$ cat config.mk
export PLATFORM = ihp-sg13g2
export DESIGN_NAME = mem_seq_master
export DESIGN_NICKNAME = d
export VERILOG_FILES = /design/src/rtl/mem_seq_master.sv
export SDC_FILE = /design/constraint.sdc
export NUM_CORES = 1
export LEC_CHECK = 0
export ABC_AREA = 1
export BUFFER_PORTS_ARGS = -buffer_cell sg13g2_buf_2
export CORE_UTILIZATION = 45
export DETAILED_ROUTE_END_ITERATION = 10
export GPL_ROUTABILITY_DRIVEN = 0
export GPL_TIMING_DRIVEN = 0
export PLACE_DENSITY_LB_ADDON = 0.12
export REMOVE_ABC_BUFFERS = 1
export SLEW_MARGIN = 20
export SYNTH_ARGS = -nofsm -noshare
export SYNTH_HDL_FRONTEND = slang
export SYNTH_SLANG_ARGS = --single-unit
$ cat constraint.sdc
create_clock -name clk -period 4.65 [get_ports clk]
set_clock_uncertainty 0.2 [all_clocks]
set_input_delay 1.395 -clock clk [delete_from_list [all_inputs] [get_ports clk]]
set_output_delay 1.395 -clock clk [all_outputs]
set_load 0.005 [all_outputs]
$ cat src/rtl/mem_seq_master.sv
// Sequential Avalon-MM master: moves a run of len words between a valid/ready
// word stream and an Avalon slave, one transfer at a time, starting at addr.
module mem_seq_master #(
    parameter int DATA_W = 32,
    parameter int ADDR_W = 32,
    parameter int LEN_W  = 8
) (
    input  logic              clk,
    input  logic              resetn,
    // command port: go is taken only in a cycle where ready=1
    input  logic              go,
    input  logic              rd_nwr,
    input  logic [ADDR_W-1:0] addr,
    input  logic [LEN_W-1:0]  len,
    output logic              ready,
    output logic              done,
    // write stream: a word moves on a cycle with wr_valid=1 and wr_ready=1
    input  logic [DATA_W-1:0] wr_data,
    input  logic              wr_valid,
    output logic              wr_ready,
    // read stream: rd_valid is a single-cycle strobe, no backpressure
    output logic [DATA_W-1:0] rd_data,
    output logic              rd_valid,
    // Avalon-MM master
    output logic [ADDR_W-1:0] address,
    output logic              write,
    output logic [DATA_W-1:0] writedata,
    output logic              read,
    input  logic [DATA_W-1:0] readdata,
    input  logic              readdatavalid,
    input  logic              waitrequest,
    // state observation
    output logic [2:0]        dbg_state
);

    typedef enum logic [2:0] {
        S_IDLE     = 3'd0,
        S_WR_FETCH = 3'd1,
        S_WR_ISSUE = 3'd2,
        S_RD_ISSUE = 3'd3,
        S_RD_WAIT  = 3'd4,
        S_DONE     = 3'd5
    } state_t;

    localparam logic [ADDR_W-1:0] ADDR_STEP = ADDR_W'(DATA_W / 8);

    state_t              r_state;
    state_t              w_next;
    logic                r_armed;
    logic [LEN_W-1:0]    r_count;
    logic [ADDR_W-1:0]   r_address;
    logic [DATA_W-1:0]   r_writedata;
    logic [DATA_W-1:0]   r_rd_data;
    logic                r_rd_valid;
    logic                w_accept;
    logic                w_last;

    assign w_accept  = go && ready;
    assign w_last    = (r_count == LEN_W'(1));
    assign address   = r_address;
    assign writedata = r_writedata;
    assign rd_data   = r_rd_data;
    assign rd_valid  = r_rd_valid;
    assign dbg_state = r_state;

    always_ff @(posedge clk or negedge resetn) begin
        if (!resetn) begin
            r_state <= S_IDLE;
        end else begin
            r_state <= w_next;
        end
    end

    // r_armed keeps ready low until the first edge after reset release.
    always_comb begin
        w_next   = r_state;
        ready    = 1'b0;
        wr_ready = 1'b0;
        write    = 1'b0;
        read     = 1'b0;
        done     = 1'b0;
        case (r_state)
            S_IDLE: begin
                ready = r_armed;
                if (go && r_armed) begin
                    if (len == '0) begin
                        w_next = S_DONE;
                    end else if (rd_nwr) begin
                        w_next = S_RD_ISSUE;
                    end else begin
                        w_next = S_WR_FETCH;
                    end
                end
            end
            S_WR_FETCH: begin
                wr_ready = 1'b1;
                if (wr_valid) begin
                    w_next = S_WR_ISSUE;
                end
            end
            S_WR_ISSUE: begin
                write = 1'b1;
                if (!waitrequest) begin
                    w_next = w_last ? S_DONE : S_WR_FETCH;
                end
            end
            S_RD_ISSUE: begin
                read = 1'b1;
                if (!waitrequest) begin
                    w_next = S_RD_WAIT;
                end
            end
            S_RD_WAIT: begin
                if (readdatavalid) begin
                    w_next = w_last ? S_DONE : S_RD_ISSUE;
                end
            end
            S_DONE: begin
                done   = 1'b1;
                w_next = S_IDLE;
            end
            default: begin
                w_next = S_IDLE;
            end
        endcase
    end

    always_ff @(posedge clk or negedge resetn) begin
        if (!resetn) begin
            r_armed     <= 1'b0;
            r_count     <= '0;
            r_address   <= '0;
            r_writedata <= '0;
            r_rd_data   <= '0;
            r_rd_valid  <= 1'b0;
        end else begin
            r_armed    <= 1'b1;
            r_rd_valid <= 1'b0;
            case (r_state)
                S_IDLE: begin
                    if (w_accept && (len != '0)) begin
                        r_address <= addr;
                        r_count   <= len;
                    end
                end
                S_WR_FETCH: begin
                    if (wr_valid) begin
                        r_writedata <= wr_data;
                    end
                end
                S_WR_ISSUE: begin
                    if (!waitrequest) begin
                        r_count <= r_count - LEN_W'(1);
                        if (!w_last) begin
                            r_address <= r_address + ADDR_STEP;
                        end
                    end
                end
                S_RD_WAIT: begin
                    // Responses are only honoured here, so a stray or late one is dropped.
                    if (readdatavalid) begin
                        r_rd_data  <= readdata;
                        r_rd_valid <= 1'b1;
                        r_count    <= r_count - LEN_W'(1);
                        if (!w_last) begin
                            r_address <= r_address + ADDR_STEP;
                        end
                    end
                end
                default: begin
                end
            endcase
        end
    end

endmodule

## Word-level counts from Yosys, hierarchy flattened

Index checks and enable logic that the tools add are counted.

- Input bits: 111
- Flip-flop bits (word level): 109
- Output and inout port bits: 105
- RAM bits: 0
- Memory bits (read-only): 0
- Word-level logic and storage cells: 58
- Memories: 0
- Bits in latches: 0

- Reductions and logical operators: 11
- Multiply operators: 0
- $lt $le $gt $ge: 0
- Shift-type cells: 0
- Equal/unequal tests: 12
- Divide/modulo/power cells: 0
- Bitwise logic cells: 0
- Add/sub/neg operators: 2
- Muxes and demuxes: 26

Operators with widths:

| cell | number |
|---|---|
| 32-bit two-way mux | 4 |
| 32-bit case mux with 3 select lines | 1 |
| 32-bit by 3-bit adder with 32-bit output, second input constant | 1 |
| 3-bit two-way mux | 8 |
| 8-bit two-way mux | 3 |
| 8-bit case mux with 3 select lines | 1 |
| 3-bit case mux with 5 select lines | 1 |
| 2-bit != test, second input constant | 6 |
| 8-bit by 1-bit == test with 1-bit output, second input constant | 1 |
| 8-bit zero test | 1 |
| 8-bit nonzero test | 1 |
| 8-bit by 1-bit subtractor with 8-bit output, second input constant | 1 |
| 1-bit two-way mux | 7 |
| 3-bit by 2-bit == test with 1-bit output, second input constant | 2 |
| 3-bit == test, second input constant | 2 |
| 5-bit AND reduction | 1 |
| 2-bit AND reduction | 2 |
| 4-bit AND reduction | 1 |
| 3-bit by 1-bit == test with 1-bit output, second input constant | 1 |
| 1-bit logical AND | 3 |
| 3-bit zero test | 1 |
| 3-bit nonzero test | 1 |
| 2-bit two-way mux | 1 |

## Depth between registers and ports, before layout

Gate-level depths: netlist of run 1.

- Depth after elaboration: 6
- Mapped depth: 15
- Depth with buffers taken out: 15

## Least setup slack after synthesis of run 1

Ideal clock, no wire load.

- Path kind: in2reg
- From: in len[3]
- To: reg r_address[24], in the netlist address[24]
- Cell stages on the path: 11
- Setup slack: 1941 ps
- Data required time: 4333 ps
- Setup time: 117 ps
- Path buffers: 2
- Arrival time: 2392 ps
- Cells stage by stage: nor4_1 > and2_1 > nor2_1 > inv_1 > nand2_1 > nand2_1 > buf_1 > nor2_1 > inv_1 > buf_1 > a21o_1

- Cells in the longest elaborated chain, start to end: 4

Ends and longest elaborated chain:

| item | line | text |
|---|---|---|
| start, declared | 14 | `input logic [LEN_W-1:0] len,` |
| 8-bit nonzero test | 141 | `if (w_accept && (len != '0)) begin` |
| 1-bit logical AND | 141 |  |
| 2-bit != test (no line) | -- |  |
| 4-bit AND reduction (no line) | -- |  |
| end signal, assigned | 142 | `r_address <= addr;` |
| end signal, assigned | 155 | `r_address <= r_address + ADDR_STEP;` |
| end signal, assigned | 166 | `r_address <= r_address + ADDR_STEP;` |
| end, declared | 51 | `logic [ADDR_W-1:0] r_address;` |

No other way between the ends.
A chain may end at the register's enable or synchronous reset.

## Worst setup path after layout of run 1

- From: in len[3]
- To: reg r_address[14], in the netlist address[14]

The elaborated chain is that of the path after synthesis.

==> results of run 1 <==
-- final cells by class --
class	count	area share
repair buffers	271	0.196
flip-flops and latches	109	0.443
inverters	53	0.0239
multi-input cells	293	0.273
clock buffers	17	0.0622
tie cells	1	0.000602
clock inverters	3	0.00136
-- per-layer routing --
metal   track usage  wire [microns]  vias up
Metal1            -               -     2251
Metal2        0.223           11700     1948
Metal3        0.150            9710       50
Metal4            0             254        0
Metal5            0               0        -
-- worst max-delay path by stage --
stage / end / slack (ns) / start
after global routing: address[3] / 1.01 / len[3]
after detailed placement: address[14] / 0.94 / len[0]
after floorplan: address[14] / 0.98 / len[0]
final: address[14] / 1.23 / len[3]
after global placement: address[14] / -0.60 / dbg_state[1]
after CTS: address[14] / 1.21 / len[0]
-- report_power, final --
part,internal (mW),switching [mW]
combinational,0.671,0.741
sequential,1.94,0.179
clock,0.516,0.258
-- worst min-delay path, cell delays in order, from the launching register on --
cell      delay [ns]
dfrbpq_1        0.18
o21ai_1         0.04
o21ai_1         0.04
-- through the flow --
| stage | setup WS [ns] | cells |
|---|---|---|
| 6_report | 1.23 | 747 |
| 5_1_grt | 1.01 | 747 |
| 4_1_cts | 1.21 | 747 |
| 3_5_place_dp | 0.943 | 727 |
| 3_3_place_gp | -0.602 | 671 |
| 2_1_floorplan | 0.979 | 456 |
-- flip-flops by register name, indices dropped and copies added, names as in the netlist --
register / flops
r_armed: 1
r_count: 8
rd_valid: 1
writedata: 32
rd_data: 32
address: 32
dbg_state: 3
-- cell usage in the layout, fill, tap and decap left out, drive strengths merged --
master and count:
buf 288, dfrbpq 109, mux2 65, o21ai 57, inv 56, nand2 42, nor2 29, a21oi 27
a22oi 16, nor3 11, nand3 10, a21o 8, xnor2 7, nand4 5, nor2b 4, nand2b 4
nor4 3, a221oi 2, and2 2, xor2 1, tiehi 1
-- synthesized netlist by cell type (2+ instances only) --
cell type  count  area share
nand2_1       40       0.032
nor2b_1        4      0.0040
o21ai_1       57       0.057
and2_1         2      0.0020
nand2b_1       4      0.0040
nor4_1         3      0.0036
nand2_2        2      0.0024
nor3_2         5      0.0090
nor2_1        29       0.023
a22oi_1       16       0.019
xnor2_1        7       0.011
inv_1         53       0.032
buf_1         17       0.014
dfrbpq_1     109        0.59
nor3_1         6      0.0060
nand3_1       10       0.010
buf_4          4      0.0064
a221oi_1       2      0.0032
a21o_1         8       0.011
a21oi_1       27       0.027
nand4_1        5      0.0060
mux2_1        65        0.13
-- cells by family after synthesis --
logic type,count (synthesis)
compound gates,110
xor+xnor,8
buf+inv,75
flops,109
mux,65
other cells,1
simple gates,110
==> impl_results.md, run 1 <==
* Core Rows at 37
* Die area at 31,400 sq um
* Slew Limit Fails at 0
* Number of global-route vias before repair at 4,624
* Leak at 570 nW
* Initial DRC count at 179
* Crit-path cells: buf_2, nor4_1, and2_1, nor2_1, inv_1, nand2_1, nand2_1, buf_1, nor2_1, buf_1, buf_1, buf_1, inv_1, buf_1, buf_1, a21oi_1, inv_1, a22oi_1
* Hold Path Stages at 2
* Dpl cell area at 11,300 sq um
* Final Hold Fails at 0
* I/O Buffers at 215
* Deepest level of the CTS H-tree at 4
* Final #Nets at 857
* Reg2Reg Setup Slack at 1.60 ns
* Power per Cell Area at 357 nW/um^2
* Max-fanout violation count at 1
* Compound-gate portion of the synthesized area at 0.117
* Main synth FF type: dfrbpq_1
* Final setup vio count at 0
* Mapped cell area at a little over 9000 sq um
* Seq/Total Area, Yosys at 0.586
* Chip Height at 177 microns
* Worst Hold Launch: r_count[2]
* Gr ovfl total at 0
* Multi-input logic area at approximately 3300 sq um
* Largest net degree at the start of global routing at 17
* #FFs+latches synth at between 100 and 150
* Worst Tran Pin Value at 0.302 ns
* Die width at 177 microns
* Failing checks: fanout limit
* Total length of routed wires at 21,700 microns
* FF-to-FF path depth at 21
* ANT cells at 0
* Synth warn at 1
* Post-route ant nets at 0
* Peak supply drop at 3640 uV
* CP required at 4.61 ns
* Post-CTS Setup Inserts at 0
* Total of max-cap violations at 0
* First-pass GRT wire length at 32,200 microns
* PnR Total Power at 4.30 mW
* Final design utilization at 0.608
* Total CTS buffers at 17
* CP max stage cell: buf_1
* CP top delay family: buffers and inverters
* Hold bufs inserted after CTS at 0
* PostCTS Resize Cnt at 0
* Worst EP arrival at 3.38 ns
* Unique masters post-synth at 25
* RR Endpoint: address[14]
* Worst skew pair latency at 0.29 ns
* Starting Density at 0.460
* Core Area at approximately 20,000 sq um
* Average size of a mapped cell at 19.1 sq um
* Top cell by count, worst path: buf_1
* All-Layer GR Usage at 0.0913
* Worst setup EP type: flip-flop
* # Taps at 0
* Mux cell area share after synthesis at 0.129
* Via-to-Cell Ratio at 5.69
* Via count at 4,249
* Worst path depth at 18
* CTS tree: built
* Area Overhead vs Synth at 32.2%
* Post-route cell area at 12,000 sq um
* Hold WS at slightly above 0.09 ns
* WHS Endpoint: r_count[2]
* Initial antenna violation count at 0
* Root Driver: buf_8
* Seq. cell area at approximately 5300 sq um
* Post-Syn Instances at 478
* Clock transition at path regs at 0.03 ns
* XOR/XNOR Fraction of Synth Area at 0.0127
* Fin Setup TNS at 0 ns
* Final Cycle Share at 0.735
* DRC at 0
* Share of cells above drive strength 1 at 0.320
* Simple-gate share of the synthesized area at 0.102
* Status: complete, but fails checks
* Clock Tree Buf Depth at 2
* Worst Path Max Fanout at 8
* Worst R2R Start: dbg_state[1]
* # clock sinks at 109
* CP Launch Type: primary input
* RSZ-0062 raised after global routing: false
* Largest family of logic cells by synthesized area: multiplexers
* Hold/Removal Path Class: reg -> reg
* Critical path class: in -> reg
* Fin crit period at 3.42 ns
* FILL cells at 1,042
* HPWL after DPL at 17,800 microns
* Worst Path Buf+Inv at 10
* CP max stage delay at between 0.2 and 0.25 ns
* Pre-antenna DRT Iters at 4
* I/O pin cnt at 216
* Headroom to the max-slew limit at 0.879
* F_max at 293 MHz
* WL per Instance at 29.0 microns
Note: power is estimated with default switching activity, not from simulation.
==> inputs of run 2 (changes only) <==
--- a/config.mk
+++ b/config.mk
@@ -5,7 +5,7 @@
 export SDC_FILE = /design/constraint.sdc
 export NUM_CORES = 1
 export LEC_CHECK = 0
-export ABC_AREA = 1
+export ABC_AREA = 0
 export BUFFER_PORTS_ARGS = -buffer_cell sg13g2_buf_2
 export CORE_UTILIZATION = 45
 export DETAILED_ROUTE_END_ITERATION = 10
==> constraint.sdc (replaced) <==
create_clock -name clk -period 3.5 [get_ports clk]
set_clock_uncertainty 0.2 [all_clocks]
set_input_delay 1.05 -clock clk [delete_from_list [all_inputs] [get_ports clk]]
set_output_delay 1.05 -clock clk [all_outputs]
set_load 0.005 [all_outputs]
==> run 2 against run 1 <==
The flow still finishes with violations (fanout limit). Non-clock buffer count grew 22. Final cell count grew 9.4%. Worst setup slack lost 0.32 ns. Global-route usage grew 0.74 points. Flip-flop and latch count is the same. Sequential share of layout area shrank 3.2 points. Die area grew 9.5%. Critical path type unchanged.
==> impl_results.md, run 2 <==
* Worst setup EP type: flip-flop
* PostCTS Resize Cnt at 0 (unchanged)
* FILL cells at 1,168 (+12%)
* Failing checks: fanout limit
* Pre-antenna DRT Iters at 4 (unchanged)
* Final Cycle Share at 0.738
* Leak at 661 nW (+16%)
* All-Layer GR Usage at 0.0987 (+0.00738)
* Unique masters post-synth at 31 (+24%)
* Dpl ws at 0.659 ns (-0.284 ns)
* Hold/Removal Path Class: reg -> reg
* Worst Slack Setup Final at 0.915 ns (-0.316 ns)
* Gr ovfl total at 0 (unchanged)
* Peak supply drop at 6720 uV (+85%)
* Via count at 5,143 (+21%)
* # Taps at 0 (unchanged)
* Mapped cell area at 10,200 sq um (+12%)
* Crit-path cells: buf_2, nor4_2, nand3_1, and3_1, buf_1, buf_1, and2_1, buf_1, buf_1, a22oi_1
* Largest net degree at the start of global routing at 17 (unchanged)
* Ranking of synthesized cells by area: dfrbpq_1 (52%), mux2_1 (12%), o21ai_1 (4.2%)
* PnR Total Power at 5.65 mW (+31%)
* Final setup vio count at 0 (unchanged)
* Initial DRC count at 296 (+65%)
* Synth warn at 1 (unchanged)
* Final design utilization at 0.586 (-0.0222)
* Status: complete, but fails checks
* Die area at 34,400 sq um (+9.5%)
* Initial antenna violation count at 0 (unchanged)
* Main synth FF type: dfrbpq_1
* Headroom to the max-slew limit at 0.832 (-0.0472)
* Metal4 wire length at 788 microns (+210%)
* Worst EP arrival at 2.54 ns (-0.84 ns)
* Root Driver: buf_8
* DRT Metal2 WL at 13,300 microns (+13%)
* Fin Setup TNS at 0 ns (unchanged)
* Average size of a mapped cell at 18.5 sq um (-3.1%)
* Power per Cell Area at 435 nW/um^2 (+22%)
* Post-route cell area at 13,000 sq um (+7.8%)
* Total length of routed wires at 26,100 microns (+20%)
* Chip Height at 186 microns (+4.6%)
* Total CTS buffers at 17 (unchanged)
* Synth top cells by count: dfrbpq_1 (109), mux2_1 (68), o21ai_1 (47)
* Post-Syn Instances at 552 (+15%)
* I/O pin cnt at 216 (unchanged)
* CP max stage delay at 0.24 ns (+0.02 ns)
* Critical path class: in -> reg
* Most frequent cell after synthesis: dfrbpq_1
* Core Rows at 39 (+5.4%)
* # clock sinks at 109 (unchanged)
* WL per Instance at 31.9 microns (+9.9%)
* Clock Tree Buf Depth at 2 (unchanged)
* Hold bufs inserted after CTS at 0 (unchanged)
* Deepest level of the CTS H-tree at 4 (unchanged)
* CP required at 3.46 ns (-1.15 ns)
* Total of max-cap violations at 0 (unchanged)
* F_max at 387 MHz
* #FFs+latches synth at 109 (unchanged)
* Via-to-Cell Ratio at 6.29 (+11%)
* Worst Tran Pin Value at 0.421 ns (+0.118 ns)
* Top cell by count, worst path: buf_1
* Starting Density at 0.460 (about the same)
* CTS tree: built
* Post-route ant nets at 0 (unchanged)
* HPWL after DPL at 20,900 microns (+17%)
* Clock transition at path regs at 0.03 ns (about the same)
* Die width at 186 microns (+4.6%)
* I/O Buffers at 215 (unchanged)
* Commonest non-fill, non-tap cell in the layout: buf_2
* Top sig layer: Metal4
* DRC at 0 (unchanged)
* ANT cells at 0 (unchanged)
* Share of cells above drive strength 1 at 0.293 (-0.0274)
* CP Launch Type: primary input
* CP max stage cell: nor4_2
* Worst skew pair latency at 0.29 ns (about the same)
* Final #Nets at 927 (+8.2%)
* Core Area at 22,100 sq um (+12%)
* First-pass GRT wire length at 38,400 microns (+19%)
* Fin crit period at approximately 2.6 ns
* Post-synth top area share at 0.524 (-0.0622)
* Most frequent cells in the layout: buf_2 (215), dfrbpq_1 (109), buf_1 (78), mux2_1 (68), o21ai_1 (47)
* Area Overhead vs Synth at 27.3%
* Seq/Total Area, Yosys at 0.524 (-0.0622)
* Worst Path Max Fanout at 8 (unchanged)
* Final Hold Fails at 0 (unchanged)
* Post-CTS Setup Inserts at 0 (unchanged)
* Max-fanout violation count at 1 (unchanged)
* RSZ-0062 raised after global routing: false
* DR WL Metal3 at 12,000 microns (+24%)
* Dpl cell area at 12,200 sq um (+8.3%)
* Synth area leader: dfrbpq_1
* Number of global-route vias before repair at 5,333 (+15%)
* Slew Limit Fails at 0 (unchanged)
[run 2: changes by cell type in the layout (fill, tap and decap cells not counted), moves of 10 or more]
cell     delta
nand3_1    +36
inv_1      -23
buf_1      +22
nand4_1    +15
nand2_1    -13
nor2_1     -13
a21oi_1    -12
nor3_1     +11
o21ai_1    -10
[run 2: per-layer routing]
layer	up-vias	GRT usage
Metal5	-	0
Metal2	2415	0.240
Metal3	128	0.159
Metal4	0	0.00417
Metal1	2600	-
[run 2: through the flow]
stage | instances | hold WS, ns
3_5_place_dp | 797 | 0.100
3_3_place_gp | 719 | 0.0985
5_1_grt | 817 | 0.123
2_1_floorplan | 504 | 0.0804
4_1_cts | 817 | 0.110
6_report | 817 | 0.110
[run 2: critical path, delay by kind of cell]
family / cells / cell delay, ns
buf+inv: 5 / 0.72
compound gates: 1 / 0.12
simple gates: 4 / 0.65
[run 2: cell type report]
class | count | area (sq um) | share of cell area
Tie cell | 1 | 7.26 | 0.000559
Sequential cell | 109 | 5340 | 0.411
Timing Repair Buffer | 293 | 2520 | 0.194
Inverter | 30 | 163 | 0.0126
Clock buffer | 17 | 749 | 0.0577
Multi-Input combinational cell | 364 | 4190 | 0.323
Clock inverter | 3 | 16.3 | 0.00126
[run 2: path summary, 6_finish.rpt]
path | to | slack [ns] | startpoint | cells past startpoint
min | r_count[7] | 0.11 | r_count[7] | 2
min in group asynchronous | dbg_state[1] | 1.06 | resetn | 3
min reg2reg | r_count[7] | 0.11 | r_count[7] | 2
max reg2reg | address[18] | 0.93 | dbg_state[2] | 13
max in group asynchronous | address[10] | 1.44 | resetn | 5
max | address[18] | 0.92 | len[6] | 10
[run 2: kinds of logic (layout without fill, tap and decap cells)]
kind of cell,count (synthesis),count (layout),share of synthesized area
AOI/OAI and AO/OA,102,102,0.101
xor gates and xnor gates,1,1,0.00142
buffers and inverters,78,343,0.0649
DFF,109,109,0.524
muxes,68,68,0.121
other,1,1,0.000712
and+or+nand+nor,193,193,0.187
[run 2: power by group]
group,switching [mW],internal [mW],total (mW)
Combinational,0.937,0.888,1.82
Sequential,0.276,2.51,2.78
Clock,0.356,0.687,1.04
==> inputs of run 3 (changes only) <==
--- a/config.mk
+++ b/config.mk
@@ -5,7 +5,7 @@
 export SDC_FILE = /design/constraint.sdc
 export NUM_CORES = 1
 export LEC_CHECK = 0
-export ABC_AREA = 0
+export ABC_AREA = 1
 export BUFFER_PORTS_ARGS = -buffer_cell sg13g2_buf_2
 export CORE_UTILIZATION = 45
 export DETAILED_ROUTE_END_ITERATION = 10
==> constraint.sdc (replaced) <==
create_clock -name clk -period 2.5 [get_ports clk]
set_clock_uncertainty 0.2 [all_clocks]
set_input_delay 0.75 -clock clk [delete_from_list [all_inputs] [get_ports clk]]
set_output_delay 0.75 -clock clk [all_outputs]
set_load 0.005 [all_outputs]
==> run 3 against run 2 <==
The flow still finishes with violations (fanout limit). First-iteration DRC count down 31%. Cell area decreased by 6.0%. Count of clock-buffer cells in the layout did not move. Register-to-register slack lost 0.82 ns. Highest routed layer unchanged.
==> impl_results.md, run 3 (synthesized netlist as in run 1, its figures left out) <==
* Status: complete, but fails checks
* Failing checks: fanout limit
* Area Overhead vs Synth at 33.9%
* Pre-antenna DRT Iters at 4 (unchanged)
* CTS tree: built
* Hold bufs inserted after CTS at 0 (unchanged)
* # Taps at 0 (unchanged)
* Worst Path Max Fanout at 4 (-4)
* Commonest non-fill, non-tap cell in the layout: buf_2
* I/O pin cnt at 216 (unchanged)
* Total length of routed wires at 21,900 microns (-16%)
* Deepest level of the CTS H-tree at 4 (unchanged)
* CP top delay family: simple AND/OR/NAND/NOR gates
* Clock transition at path regs at 0.03 ns (about the same)
* Leak at 562 nW (-15%)
* Via count at 4,287 (-17%)
* Max-fanout violation count at 1 (unchanged)
* Worst Tran Pin Value at 0.303 ns (-0.118 ns)
* DRT Metal2 WL at 11,800 microns (-11%)
* Worst Hold Launch: r_count[2]
* Headroom to the max-slew limit at 0.879 (+0.0471)
* Hold/Removal Path Class: reg -> reg
* Starting Density at 0.460 (about the same)
* Slew Limit Fails at 0 (unchanged)
* Crit-path cells: nand2_2, nor3_2, nand4_1, nor3_2, nand4_1, nor3_2, nand4_1, nor3_2, nand3_1, buf_4, nor3_2, nand2_1, nand2_1, nand3_1, nand2_1, nand2_2
* WL per Instance at 28.8 microns (-9.8%)
* Worst skew pair latency at 0.29 ns (about the same)
* Initial DRC count at 203 (-31%)
* CP endpoint: address[31]
* PnR Total Power at 8.06 mW (+43%)
* Final Hold Fails at 0 (unchanged)
* First-pass GRT wire length at 32,500 microns (-15%)
* Worst setup EP type: flip-flop
* Final setup vio count at 0 (unchanged)
* Final #Nets at 870 (-6.1%)
* Worst EP arrival at 2.37 ns (-0.17 ns)
* Number of global-route vias before repair at 4,640 (-13%)
* CP max stage delay at 0.20 ns (-0.04 ns)
* Initial antenna violation count at 0 (unchanged)
* Final Cycle Share at 0.958
* Core Rows at 37 (-5.1%)
* CP max stage cell: dfrbpq_2
* Final design utilization at 0.616 (+0.0301)
* Die area at 31,400 sq um (-8.7%)
* I/O Buffers at 215 (unchanged)
* Total CTS buffers at 17 (unchanged)
* CP required at 2.48 ns (-0.98 ns)
* Core Area at 19,800 sq um (-11%)
* Via-to-Cell Ratio at 5.64 (-10%)
* F_max at 418 MHz
* Largest net degree at the start of global routing at 17 (unchanged)
* Multi-input logic area at 3310 sq um (-21%)
* Top cell by count, worst path: nor3_2
* Critical path class: reg -> reg
* Total of max-cap violations at 0 (unchanged)
* HPWL after DPL at 17,800 microns (-15%)
* Post-route ant nets at 0 (unchanged)
* Die width at 177 microns (-4.4%)
* Power per Cell Area at 661 nW/um^2 (+52%)
* Gr ovfl total at 0 (unchanged)
* Worst R2R Start: address[3]
* # clock sinks at 109 (unchanged)
* Share of cells above drive strength 1 at 0.333 (+0.0404)
* RSZ-0062 raised after global routing: true
* ANT cells at 0 (unchanged)
* Peak supply drop at 8340 uV (+24%)
* Worst Path Buf+Inv at 1 (-4)
* Fin crit period at 2.39 ns
* FILL cells at 1,036 (-11%)
* Seq. cell area at 5350 sq um (+0.10%)
* Root Driver: buf_8
* Chip Height at 177 microns (-4.4%)
* RR Endpoint: address[31]
* Critical Path Start: address[3]
* DRC at 0 (unchanged)
* FF-to-FF path depth at 16 (+3)
* Metal4 wire length at 279 microns (-65%)
* All-Layer GR Usage at 0.0920 (-0.00672)
* Worst path depth at 16 (+6)
* Most frequent cells in the layout: buf_2 (216), dfrbpq_1 (106), mux2_1 (65), buf_1 (63), o21ai_1 (57)
* Clock Tree Buf Depth at 2 (unchanged)
* CP Launch Type: flip-flop
* Reg2Reg Setup Slack at 0.11 ns (-0.82 ns)
* DR WL Metal3 at 9800 microns (-18%)
[run 3: cell types whose count changed in the layout (fill, tap and decap cells not counted), sizes merged, moves of 10 or more]
cell	delta
a21oi	+12
inv	+23
nand2	+14
nand3	-36
nand4	-15
nor2	+13
nor4	-10
o21ai	+10
[run 3: per-stage QoR]
stage               cell area, sq um  setup WS (ns)  hold slack (ns)  cells  TNS, ns
CTS                            12100         0.0163           0.0968    750        0
floorplan                       8930          -1.16           0.0701    456   -27.68
global placement               10900          -2.75           0.0815    671   -95.35
finish                         12200          0.105           0.0961    760        0
global route                   12200         -0.161            0.117    760   -0.638
detailed placement             11300         -0.562           0.0885    727   -10.63
[run 3: area by class of cell]
cell class / count / area share
Tie cell: 1 / 0.000595
Clock inverter: 3 / 0.00134
Multi-Input combinational cell: 293 / 0.271
Timing Repair Buffer: 284 / 0.204
Inverter: 53 / 0.0238
Clock buffer: 17 / 0.0614
Sequential cell: 109 / 0.438
[run 3: worst reg2reg max path, stage delays in order (launching register included)]
cell      delay (ns)
dfrbpq_2        0.20
nand2_2         0.06
nor3_2          0.11
nand4_1         0.16
nor3_2          0.17
nand4_1         0.20
nor3_2          0.17
nand4_1         0.18
nor3_2          0.18
nand3_1         0.10
buf_4           0.10
nor3_2          0.15
nand2_1         0.08
nand2_1         0.04
nand3_1         0.07
nand2_1         0.06
nand2_2         0.04
[run 3: worst min path at each step]
stage | to | slack [ns] | depth (start not counted)
CTS | r_count[2] | 0.1 | 2
global placement | r_count[2] | 0.08 | 2
detailed placement | r_count[2] | 0.09 | 2
finish | r_count[2] | 0.1 | 2
floorplan | r_count[2] | 0.07 | 2
global route | r_count[2] | 0.12 | 2
[run 3: layer usage]
metal   vias up  track usage  share of wire
Metal2     1962        0.225           0.54
Metal3       51        0.151           0.45
Metal4        0            0          0.013
Metal5        -            0              0
Metal1     2274            -              -
[run 3: report_power, final]
group          switching [mW]  total (mW)  internal (mW)
Sequential              0.337        3.94           3.61
Combinational            1.38        2.68           1.29
Clock                   0.481        1.44          0.960
[run 3: what timing repair did]
action                                  in CTS  in global routing
resized for setup                           11                  6
setup buffers                                5                 12
pin swaps                                    5                 12
endpoints found under the setup margin      26                 25
